===== config.mk =====
export PLATFORM = ihp-sg13g2
export DESIGN_NAME = rr_mux_select_flat
export DESIGN_NICKNAME = d
export VERILOG_FILES = /design/src/rtl/rr_mux_select_if.sv /design/src/rtl/rr_mux_select.sv /design/src/flat_wrapper.sv
export SDC_FILE = /design/constraint.sdc
export NUM_CORES = 1
export LEC_CHECK = 0
export ABC_AREA = 1
export BUFFER_PORTS_ARGS = -buffer_cell sg13g2_buf_1
export CAP_MARGIN = 0
export CORE_AREA = 17 17 80 83
export CTS_BUF_LIST = sg13g2_buf_4
export CTS_CLUSTER_DIAMETER = 30
export DETAILED_ROUTE_END_ITERATION = 12
export DIE_AREA = 0 0 97 100
export GPL_TIMING_DRIVEN = 0
export SYNTH_ARGS = -nofsm -noshare
export SYNTH_HDL_FRONTEND = slang
export SYNTH_SLANG_ARGS = --single-unit

===== constraint.sdc =====
create_clock -name clk -period 2.2 [get_ports clk]
set_input_delay 0.11 -clock clk [delete_from_list [all_inputs] [get_ports clk]]
set_output_delay 0.11 -clock clk [all_outputs]
set_load 0.05 [all_outputs]

===== src/rtl/rr_mux_select_if.sv =====
// Request/grant bundle between the sources and the round-robin mux select sequencer.
// The master side raises requests and release strobes; the slave side drives select/grant.
interface rr_mux_select_if #(
  parameter int S = 2
);
  localparam int N = 1 << S;

  logic [N-1:0] req;
  logic         done;
  logic [S-1:0] sel;
  logic [N-1:0] grant;
  logic         valid;

  modport master (
    output req,
    output done,
    input  sel,
    input  grant,
    input  valid
  );

  modport slave (
    input  req,
    input  done,
    output sel,
    output grant,
    output valid
  );
endinterface


===== src/rtl/rr_mux_select.sv =====
// Round-robin select sequencer driving the select bus of a downstream recursive mux.
// A grant is held until done or request drop, then one idle cycle precedes the next grant.
module rr_mux_select #(
  parameter int S = 2
) (
  input  logic           clk,
  input  logic           rst,
  rr_mux_select_if.slave bus
);
  localparam int N = 1 << S;

  typedef enum logic {
    IDLE,
    HOLD
  } state_t;

  state_t       state_q;
  state_t       state_d;
  logic [S-1:0] ptr_q;
  logic [S-1:0] ptr_d;
  logic [S-1:0] sel_q;
  logic [S-1:0] sel_d;
  logic [N-1:0] grant_q;
  logic [N-1:0] grant_d;
  logic         valid_q;
  logic         valid_d;

  logic         found;
  logic [S-1:0] win;
  logic [S-1:0] idx;
  logic         release_now;

  // Circular search starting at ptr; index arithmetic wraps at S bits.
  always_comb begin
    found = 1'b0;
    win   = ptr_q;
    idx   = '0;
    for (int k = 0; k < N; k++) begin
      idx = ptr_q + S'(k);
      if (!found && bus.req[idx]) begin
        found = 1'b1;
        win   = idx;
      end
    end
  end

  assign release_now = bus.done || !bus.req[sel_q];

  always_comb begin
    state_d = state_q;
    ptr_d   = ptr_q;
    sel_d   = sel_q;
    grant_d = grant_q;
    valid_d = valid_q;
    unique case (state_q)
      IDLE: begin
        grant_d = '0;
        valid_d = 1'b0;
        if (found) begin
          sel_d   = win;
          grant_d = N'(1) << win;
          valid_d = 1'b1;
          state_d = HOLD;
        end
      end
      HOLD: begin
        // sel is kept on release so the mux input never moves while valid drops.
        if (release_now) begin
          ptr_d   = sel_q + S'(1);
          grant_d = '0;
          valid_d = 1'b0;
          state_d = IDLE;
        end
      end
      default: begin
        state_d = IDLE;
      end
    endcase
  end

  always_ff @(posedge clk) begin
    if (rst) begin
      state_q <= IDLE;
      ptr_q   <= '0;
      sel_q   <= '0;
      grant_q <= '0;
      valid_q <= 1'b0;
    end else begin
      state_q <= state_d;
      ptr_q   <= ptr_d;
      sel_q   <= sel_d;
      grant_q <= grant_d;
      valid_q <= valid_d;
    end
  end

  assign bus.sel   = sel_q;
  assign bus.grant = grant_q;
  assign bus.valid = valid_q;
endmodule


===== src/flat_wrapper.sv =====
// flat-port wrapper written by rule: the top's interface ports become plain ports
module rr_mux_select_flat 
#(
  parameter int S = 2
)
  (clk, rst, bus_req, bus_done, bus_sel, bus_grant, bus_valid);
  rr_mux_select_if #(.S(S)) bus_i ();
  input  logic clk;
  input  logic rst;
  input wire logic [$bits(bus_i.req)-1:0] bus_req;
  input wire logic [$bits(bus_i.done)-1:0] bus_done;
  output wire logic [$bits(bus_i.sel)-1:0] bus_sel;
  output wire logic [$bits(bus_i.grant)-1:0] bus_grant;
  output wire logic [$bits(bus_i.valid)-1:0] bus_valid;
  assign bus_i.req = bus_req;
  assign bus_i.done = bus_done;
  assign bus_sel = bus_i.sel;
  assign bus_grant = bus_i.grant;
  assign bus_valid = bus_i.valid;
  rr_mux_select #(.S(S)) u_core (.clk(clk), .rst(rst), .bus(bus_i));
endmodule

==> results of run 1 <==
cell usage in the layout (no fill, tap or decap), drive strengths merged:
cell type  count
tiehi         10
nand4          1
nand2b         1
nor2b          3
nand2         42
dfrbpq        10
a21oi         11
o21ai          8
xnor2          2
nor2           9
nand3          8
buf           21
inv           11
xor2           1
power by group:
part,switching [uW],internal (uW)
Combinational,315,179
Clock,35.6,49.9
Sequential,32.3,330
area by class of cell:
cell class	count	area, sq um
Clock buffer	3	43.55
Fill cell	246	2141
Multi-Input combinational cell	86	769.3
Buffer	2	68.95
Timing Repair Buffer	16	116.1
Inverter	11	72.58
Tie cell	10	72.58
Sequential cell	10	489.9
logic make-up (layout without fill, tap and decap cells):
group | Yosys count | in the layout | synth area share
other | 1 | 10 | 0.005155
AOI/OAI and AO/OA | 19 | 19 | 0.1340
xor gates and xnor gates | 3 | 3 | 0.03093
DFF | 10 | 10 | 0.3479
buffers and inverters | 13 | 32 | 0.1005
and+or+nand+nor | 64 | 64 | 0.3814
metrics by stage:
stage / hold WS (ns) / std cells / setup slack, ns / utilization
after global routing: 0.2093 / 138 / 0.3474 / 0.4327
after global placement: 0.2944 / 132 / 0.9520 / 0.4154
after CTS: 0.1929 / 138 / 0.4991 / 0.4327
after detailed placement: 0.3007 / 135 / 0.5218 / 0.4212
final: 0.1929 / 138 / 0.5136 / 0.4327
after floorplan: 0.1599 / 119 / 1.066 / -
worst paths after layout:
path,start,endpoint,depth (start not counted)
hold reg to reg,u_core.bus.valid$_SDFFE_PP0P_,u_core.bus.valid$_SDFFE_PP0P_,2
setup / recovery,u_core.ptr_q[0]$_SDFFE_PP0P_,u_core.bus.grant[1]$_SDFFE_PP0P_,14
setup reg to reg,u_core.ptr_q[0]$_SDFFE_PP0P_,u_core.bus.grant[1]$_SDFFE_PP0P_,14
hold / removal,rst,u_core.bus.grant[0]$_SDFFE_PP0P_,2
state kept, by name (all words and copies together) (netlist names):
register	cells
u_core.state_q	1
u_core.ptr_q	2
u_core.bus.grant	4
u_core.bus.valid	1
u_core.bus.sel	2
critical path: cells and delay by family (launching register included):
kind,cells,cell delay (ns)
and+or+nand+nor,7,0.62
AOI/OAI and AO/OA,2,0.23
buffers and inverters,5,0.52
DFF,1,0.20
metal layers:
layer	track usage	up-vias	share of wire
Metal1	-	404	-
Metal2	0.1023	274	0.59
Metal3	0.05355	6	0.40
Metal4	0	0	0.011
Metal5	0	-	0
==> metrics.md, run 1 <==
| Metric | Value |
|---|---|
| Total core area | `3774 sq um` |
| I/O pin count | `14` |
| Post-route cell area | `1633 sq um` |
| Final HPWL DP | `1960 um` |
| Top-count cell post-synth | `nand2_1` |
| Via-per-instance ratio | `4.957` |
| Max stage delay on crit path | `0.24 ns` |
| Max Clock Skew | `0.001358 ns` |
| Synth top area share | `0.3479` |
| Endpoints failing setup | `0` |
| FF-to-FF setup slack | `0.51 ns` |
| Gr usage total | `0.03711` |
| Worst-path maximum fanout | `8` |
| Fmax | `593.0 MHz` |
| Tcrit/Tclk final | `0.7665` |
| Remaining Overflow, GRT | `0` |
| Buffers added on ports | `13` |
| First-pass GRT wire length | `3880 um` |
| Commonest cells in the netlist | `nand2_1, dfrbpq_1, inv_1, nand2_2` |
| Clock Tree Buf Depth | `2` |
| Post-route DRC violation count | `0` |
| Crit path DAT | `1.73 ns` |
| Final hold vios | `0` |
| Initial core utilization | `0.3731` |
| Initial antenna violation count | `0` |
| Max rail drop VDD | `2.914 mV` |
| Clock buffer count from CTS | `3` |
| Postcts setup bufs | `0` |
| Routed WL per cell | `16.75 um` |
| Die height | `100 um` |
| Post-CTS Resized | `0` |
| Gpl congestion | `0.4632` |
| Root Driver | `buf_4` |
| Vias in the first global route | `670` |
| Clk pin slew, worst setup/hold paths | `0.04 ns` |
| Post-synth top flop | `dfrbpq_1` |
| Share of cells above drive strength 1 | `0.1594` |
| Maxcap violations | `0` |
| Detailed Route WL | `2311 um` |
| DR WL Metal3 | `918 um` |
| Worst-skew pair later-pin latency | `0.16 ns` |
| Area contributors post-synth | `dfrbpq_1, nand2_1, nand2_2, a21oi_1, nand3_1` |
| ANT cells | `0` |
| NumNets Final | `147` |
| RSZ-0062 raised after global routing | `no` |
| Die area | `9700 sq um` |
| Area leader, netlist | `dfrbpq_1` |
| Site Rows | `16` |
| Slew Limit Headroom | `0.9051` |
| Die Wd | `97 um` |
| Via count | `684` |
| CTS tree | `built` |
| Pwr/cell area | `576.6 nW/um^2` |
| Synth Instances | `110` |
| Area Overhead vs Synth | `15.98%` |
| Netlist Area Pre-Place | `1408 sq um` |
| Drt first pass iters | `4` |
| H-tree depth | `1` |
| DR iter-0 viols | `41` |
| CP Class | `reg2reg` |
| Post-cts hold buffer count | `0` |
| Setup TNS | `0 ns` |
| Metal4 WL | `26 um` |
| Hold WC Path Type | `in2reg` |
| Tot Pwr | `941.6 uW` |
| CP dominant cell by count | `nand2_2` |
| Synthesized area per cell | `12.80 sq um` |
| Clock sinks | `10` |
| Max-fanout violation count | `0` |
| Yosys cell types | `20` |
| YS warnings | `1` |
| Sequential fraction of the synthesis area | `0.3479` |
| Leak | `0.1400 uW` |
| Largest net degree at the start of global routing | `9` |
| Worst endpoint required time | `2.24 ns` |
| FF+latch count, synth | `10` |
| Placed Area | `1589 sq um` |
| Status | `finished, final reports clean` |
| Slew at the pin closest to its max-slew limit | `0.2379 ns` |
| Routed Antenna Nets | `0` |
| Well Taps | `0` |
| Max stage delay cell, worst path | `nand4_1` |
| Endpoint class of the critical path | `flop` |
| Fin. max-slew vios | `0` |
| WL Metal2 | `1366 um` |
| Crit path launch type | `flop` |
| Post-layout min period | `1.686 ns` |
| Crit-path cells | `buf_16 -> buf_1 -> inv_8 -> buf_1 -> nand2_2 -> nand2_1 -> inv_1 -> o21ai_1 -> nand4_1 -> nand2_2 -> nand2_2 -> nand2_2 -> nand2_1 -> a21oi_2` |
No activity file was read; power rests on OpenSTA's default activity.
==> run 2, diff against run 1 <==
Clock period 2.2 ns to 1.4 ns, I/O delays scaled along.
==> run 2 against run 1 <==
Critical path type unchanged. Critical path depth decreased by 1. Largest power group unchanged. Hold slack got worse by 0.031 ns. Sequential power rose by 58%. Core utilization up 5.0 points. Die area is the same.
==> metrics.md, run 2 (synthesis gave the netlist of run 1 again) <==
| Metric | Value |
|---|---|
| Status | `finished, final reports clean` |
| Die area | `9700 sq um (unchanged)` |
| Gpl congestion | `0.4632 (unchanged)` |
| Max reg flops | `4 (unchanged)` |
| Crit path DAT | `1.35 ns (-0.38 ns)` |
| Gr usage total | `0.03844 (+0.001337)` |
| Routed Antenna Nets | `0 (unchanged)` |
| Leak | `0.1323 uW (-5.5%)` |
| H-tree depth | `1 (unchanged)` |
| Max stage delay on crit path | `0.19 ns (-0.05 ns)` |
| Worst-path maximum fanout | `8 (unchanged)` |
| Site Rows | `16 (unchanged)` |
| Routed WL per cell | `16.84 um (+0.57%)` |
| Root Driver | `buf_4` |
| Initial core utilization | `0.3731 (unchanged)` |
| Post-route cell area | `1822 sq um (+12%)` |
| Worst slack, placed | `-0.2782 ns (-0.8000 ns)` |
| Final HPWL DP | `1960 um (unchanged)` |
| Largest net degree at the start of global routing | `9 (unchanged)` |
| Crit path launch type | `flop` |
| ANT cells | `0 (unchanged)` |
| Die Wd | `97 um (unchanged)` |
| CP Class | `reg2reg` |
| Area Overhead vs Synth | `29.38%` |
| Clock Tree Buf Depth | `2 (unchanged)` |
| Tcrit/Tclk final | `0.9383 (+0.1717)` |
| Metal4 usage | `0 (unchanged)` |
| Via count | `707 (+3.4%)` |
| Max stage delay cell, worst path | `dfrbpq_2` |
| I/O pin count | `14 (unchanged)` |
| Placed Area | `1589 sq um (unchanged)` |
| NumNets Final | `155 (+5.4%)` |
| Remaining Overflow, GRT | `0 (unchanged)` |
| Placed Instances | `135 (unchanged)` |
| Clock sinks | `10 (unchanged)` |
| Vias in the first global route | `684 (+2.1%)` |
| Gr busiest metal | `Metal2` |
| Max-fanout violation count | `0 (unchanged)` |
| Die height | `100 um (unchanged)` |
| Crit-path cells | `buf_8 -> buf_16 -> xnor2_1 -> nand2_2 -> nand2_2 -> nor2_2 -> nand4_1 -> buf_2 -> nand2_2 -> nand2_2 -> nand2_2 -> nand2_1 -> a21oi_2` |
| Initial antenna violation count | `0 (unchanged)` |
| Buffers added on ports | `13 (unchanged)` |
| Hold WC Path Type | `in2reg` |
| Max Clock Skew | `0.001951 ns (+0.0005923 ns)` |
| Worst endpoint required time | `1.44 ns (-0.80 ns)` |
| Drt first pass iters | `4 (unchanged)` |
| Endpoint class of the critical path | `flop` |
| Maxcap violations | `0 (unchanged)` |
| Pwr/cell area | `906.0 nW/um^2 (+57%)` |
| Fin. max-slew vios | `0 (unchanged)` |
| Well Taps | `0 (unchanged)` |
| Slew Limit Headroom | `0.9013 (-0.003828)` |
| Final WS setup | `0.08643 ns (-0.4272 ns)` |
| Fmax | `761.3 MHz (+28%)` |
| Clock buffer count from CTS | `3 (unchanged)` |
| DR iter-0 viols | `54 (+32%)` |
| Share of cells above drive strength 1 | `0.2808 (+0.1214)` |
| GR Layer Usage Metal2 | `0.1076 (+0.005328)` |
| Via-per-instance ratio | `4.842 (-2.3%)` |
| RSZ-0062 raised after global routing | `yes` |
| Worst-skew pair later-pin latency | `0.16 ns (about the same)` |
| Post-layout min period | `1.314 ns (-0.3728 ns)` |
| Max rail drop VDD | `5.919 mV (+100%)` |
| Metal3 usage | `0.05431 (+0.0007596)` |
| CP dominant cell by count | `nand2_2` |
| CP bufs+invs | `3 (-2)` |
| CTS tree | `built` |
| Endpoints failing setup | `0 (unchanged)` |
| Fill count | `233 (-5.3%)` |
| Slew at the pin closest to its max-slew limit | `0.2475 ns (+0.009599 ns)` |
| Commonest non-fill, non-tap cells in the layout | `nand2_2, nand2_1, buf_1, tiehi` |
| Non-filler instance count after layout | `146 (+5.8%)` |
| Final hold vios | `0 (unchanged)` |
| First-pass GRT wire length | `4010 um (+3.4%)` |
| Fin Hold WS | `0.1618 ns (-0.03103 ns)` |
| Detailed Route WL | `2459 um (+6.4%)` |
| Tot Pwr | `1650 uW (+75%)` |
| Total core area | `3774 sq um (unchanged)` |
| Post-route DRC violation count | `0 (unchanged)` |
| Crit path max-delay family | `simple AND/OR/NAND/NOR gates` |
| Clk pin slew, worst setup/hold paths | `0.04 ns (about the same)` |
## run 2: cell types whose count changed in the layout (fill, tap and decap cells not counted), sizes merged
cell,previous run,this run
buf,21,29
## run 2: routing by layer
layer	part of all wire	routed length [um]	vias to the layer above
Metal2	0.60	1477	283
Metal1	-	-	420
Metal3	0.39	965	4
Metal4	0.0061	15	0
Metal5	0	0	-
## run 2: worst paths after layout
| path | from | to | slack [ns] | depth (start not counted) |
|---|---|---|---|---|
| hold / removal | rst | u_core.bus.grant[0]$_SDFFE_PP0P_ | 0.16 | 2 |
| setup / recovery | u_core.ptr_q[1]$_SDFFE_PP0P_ | u_core.bus.grant[1]$_SDFFE_PP0P_ | 0.09 | 13 |
| hold reg to reg | u_core.bus.grant[0]$_SDFFE_PP0P_ | u_core.bus.grant[0]$_SDFFE_PP0P_ | 0.30 | 2 |
| setup reg to reg | u_core.ptr_q[1]$_SDFFE_PP0P_ | u_core.bus.grant[1]$_SDFFE_PP0P_ | 0.09 | 13 |
## run 2: repair_timing
item / CTS / global route
setup buffers: 4 / 5
pin swaps: 6 / 13
endpoints found under the setup margin: 8 / 8
resized for setup: 11 / 17
gates cloned: 0 / 0
hold buffers: 0 / 0
## run 2: metrics by stage
stage	utilization	setup TNS [ns]
2_1_floorplan	-	0
3_3_place_gp	0.4154	0
3_5_place_dp	0.4212	-1.757
4_1_cts	0.4519	-0.004423
5_1_grt	0.4827	-0.06768
6_report	0.4827	0
## run 2: area by class of cell
class	count	area, sq um	area share
buffer	1	23.59	0.01295
clock buffer	3	43.55	0.02390
inverter	11	76.20	0.04183
multi-input combinational	86	814.7	0.4472
sequential	10	493.5	0.2709
tie	10	72.58	0.03984
timing repair buffer	25	297.6	0.1633
## run 2: worst register-to-register path, stage by stage, from the launching register on
cell and delay (ns):
dfrbpq_2 0.19, buf_8 0.08, buf_16 0.07, xnor2_1 0.13
nand2_2 0.06, nand2_2 0.08, nor2_2 0.07, nand4_1 0.12
buf_2 0.12, nand2_2 0.04, nand2_2 0.05, nand2_2 0.05
nand2_1 0.08, a21oi_2 0.07
## run 2: report_power, final
part           switching [uW]  internal [uW]
clock network            56.8           78.4
registers                51.7            521
logic                     552            390
==> run 3, diff against run 2 <==
Settings changed: BUFFER_PORTS_ARGS -buffer_cell sg13g2_buf_1 to -buffer_cell sg13g2_buf_2.
==> run 3 against run 2 <==
Combinational power about the same. Clock skew decreased by 0.00086 ns. Total power increased by 0.61%. Die area unchanged. Sequential cell count unchanged. Highest routed layer unchanged. Register-to-register slack about the same. Via count increased by 3.7%.
==> metrics.md, run 3 (synthesis gave the netlist of run 1 again) <==
| Metric | Value |
|---|---|
| Status | `finished, final reports clean` |
| Root Driver | `buf_4` |
| Commonest non-fill, non-tap cells in the layout | `nand2_2, nand2_1, buf_2, tiehi, inv_1` |
| Worst reg2reg endpoint | `u_core.bus.grant[1]$_SDFFE_PP0P_` |
| Switch share | `0.4016 (+0.001484)` |
| Die height | `100 um (unchanged)` |
| Tcrit/Tclk final | `0.9396 (+0.001310)` |
| Largest net degree at the start of global routing | `9 (unchanged)` |
| Detailed Route WL | `2449 um (-0.41%)` |
| H-tree depth | `1 (unchanged)` |
| Worst setup path end | `u_core.bus.grant[1]$_SDFFE_PP0P_` |
| Post-route cell area | `1823 sq um (about the same)` |
| Crit path launch | `u_core.ptr_q[0]$_SDFFE_PP0P_` |
| Combinational Power Share | `0.568 (-0.003)` |
| Area Overhead vs Synth | `29.51% (about the same)` |
| Tot Pwr | `1660 uW (+0.61%)` |
| Share of cells above drive strength 1 | `0.3819 (+0.1011)` |
| Site Rows | `16 (unchanged)` |
| Total core area | `3774 sq um (unchanged)` |
| Drt first pass iters | `4 (unchanged)` |
| Routed WL per cell | `17.01 um (+0.98%)` |
| First-pass GRT wire length | `4053 um (+1.1%)` |
| Vias in the first global route | `691 (+1.0%)` |
| Max Clock Skew | `0.001090 ns (-0.0008606 ns)` |
| Gpl congestion | `0.4635 (about the same)` |
| Via count | `733 (+3.7%)` |
| Leak | `0.1310 uW (-0.96%)` |
| Well Taps | `0 (unchanged)` |
| P_sw | `666.8 uW (+0.98%)` |
| Pwr/cell area | `910.6 nW/um^2 (+0.51%)` |
| WL Metal2 | `1459 um (-1.2%)` |
| DR iter-0 viols | `30 (-44%)` |
| Sequential Power Share | `0.351 (+0.004)` |
| Crit path DAT | `1.36 ns (about the same)` |
| Fin. max-slew vios | `0 (unchanged)` |
| Initial antenna violation count | `0 (unchanged)` |
| Endpoint class of the critical path | `flop` |
| Worst-skew pair later-pin latency | `0.16 ns (about the same)` |
| Core Util, Final | `0.4832 (about the same)` |
| Max-fanout violation count | `0 (unchanged)` |
| Die area | `9700 sq um (unchanged)` |
| Metal4 WL | `40 um (+170%)` |
| Die Wd | `97 um (unchanged)` |
| Worst slack, placed | `-0.2733 ns (+0.004984 ns)` |
| Clk pin slew, worst setup/hold paths | `0.04 ns (about the same)` |
| Worst-path maximum fanout | `6 (-2)` |
| I/O pin count | `14 (unchanged)` |
| Int Power | `993.5 uW (+0.36%)` |
| FF-to-FF setup slack | `0.08 ns (about the same)` |
| Max reg flops | `4 (unchanged)` |
| Non-filler instance count after layout | `144 (-1.4%)` |
| Endpoints failing setup | `0 (unchanged)` |
| Placed Area | `1613 sq um (+1.5%)` |
| Clock Tree Buf Depth | `2 (unchanged)` |
| CTS tree | `built` |
| CP Class | `reg2reg` |
| Buffers added on ports | `13 (unchanged)` |
| Post-layout min period | `1.315 ns (+0.001835 ns)` |
| Hold WC Path Type | `in2reg` |
| R2R depth | `15 (+2)` |
| Max rail drop VDD | `4.072 mV (-31%)` |
| Maxcap violations | `0 (unchanged)` |
| DR WL Metal3 | `949 um (-1.7%)` |
| Slew at the pin closest to its max-slew limit | `0.2497 ns (+0.002175 ns)` |
| Clk pwr share | `0.081 (about the same)` |
| Slew Limit Headroom | `0.9004 (about the same)` |
| Clock buffer count from CTS | `3 (unchanged)` |
| Worst endpoint required time | `1.44 ns (about the same)` |
| Remaining Overflow, GRT | `0 (unchanged)` |
| Crit path launch type | `flop` |
| Final hold vios | `0 (unchanged)` |
| Initial core utilization | `0.3731 (unchanged)` |
| Routed Antenna Nets | `0 (unchanged)` |
| Clock sinks | `10 (unchanged)` |
| Gr usage total | `0.03878 (+0.0003343)` |
| Post-route DRC violation count | `0 (unchanged)` |
| Fmax | `760.2 MHz (-0.14%)` |
| ANT cells | `0 (unchanged)` |
| Final WS setup | `0.08459 ns (-0.001835 ns)` |
| Placed Instances | `135 (unchanged)` |
| RSZ-0062 raised after global routing | `yes` |
| Top layer in use | `Metal4` |
| NumNets Final | `153 (-1.3%)` |
| Via-per-instance ratio | `5.090 (+5.1%)` |
| Worst flop-to-flop path startpoint | `u_core.ptr_q[0]$_SDFFE_PP0P_` |
| Final HPWL DP | `1954 um (-0.31%)` |
==> run 3: cell count changes in the layout (fill, tap and decap cells not counted) <==
cell     previous run  this run
buf_1              21         6
buf_2               1        15
a21oi_1             7         6
a21oi_2             4         5
buf_8               1         0
inv_1               8         9
inv_2               2         1
nor2b_1             2         1
nor2b_2             1         2
==> run 3: cell type report <==
cell class                 instances  area [sq um]
tie                               10         72.58
multi-input combinational         86         823.7
clock buffer                       3         43.55
fill                             242          1950
timing repair buffer              24         315.7
sequential                        10         493.5
inverter                          11         74.39
==> run 3: how the worst min path moves through the flow <==
stage          slack, ns  from                          endpoint  depth (start not counted)
2_1_floorplan       0.12   rst  u_core.bus.grant[0]$_SDFFE_PP0P_                          1
3_3_place_gp        0.26   rst  u_core.bus.grant[0]$_SDFFE_PP0P_                          2
5_1_grt             0.10   rst         u_core.state_q$_SDFF_PP0_                          2
4_1_cts             0.08   rst  u_core.bus.grant[0]$_SDFFE_PP0P_                          2
3_5_place_dp        0.26   rst  u_core.bus.grant[0]$_SDFFE_PP0P_                          2
6_report             0.1   rst  u_core.bus.grant[2]$_SDFFE_PP0P_                          2
==> run 3: power groups by stage <==
stage | registers, uW | clock network [uW] | logic (uW)
6_report | 582 | 135 | 944
3_5_place_dp | 577 | 0 | 795
3_3_place_gp | 574 | 0 | 769
2_1_floorplan | 674 | 0 | 526
5_1_grt | 592 | 151 | 1040
4_1_cts | 574 | 140 | 902
==> run 3: critical path: stages (launching register included) <==
cell and delay [ns]:
dfrbpq_2 0.21, buf_16 0.08, inv_8 0.02, buf_16 0.07
nand2_2 0.03, nand2_2 0.05, nand2_1 0.05, nand2_2 0.09
nor2_2 0.08, nand4_1 0.12, buf_2 0.12, nand2_2 0.04
nand2_2 0.05, nand2_2 0.05, nand2_2 0.06, a21oi_2 0.06
==> run 3: through the flow <==
| stage | hold WS (ns) | setup TNS (ns) |
|---|---|---|
| final | 0.09999 | 0 |
| after global routing | 0.1008 | -0.05237 |
| after CTS | 0.08166 | 0 |
| after detailed placement | 0.2582 | -1.750 |
| after global placement | 0.2603 | 0 |
| after floorplan | 0.1199 | 0 |
==> run 3: timing repair <==
action	CTS	global route
hold buffers	0	0
pin swaps	10	11
setup buffers	3	5
setup endpoints to repair	8	8
gates resized for setup	15	14
==> run 3: layer usage <==
metal,vias up,GRT usage
Metal1,419,-
Metal4,0,0
Metal5,-,0
Metal3,13,0.05811
Metal2,301,0.1039
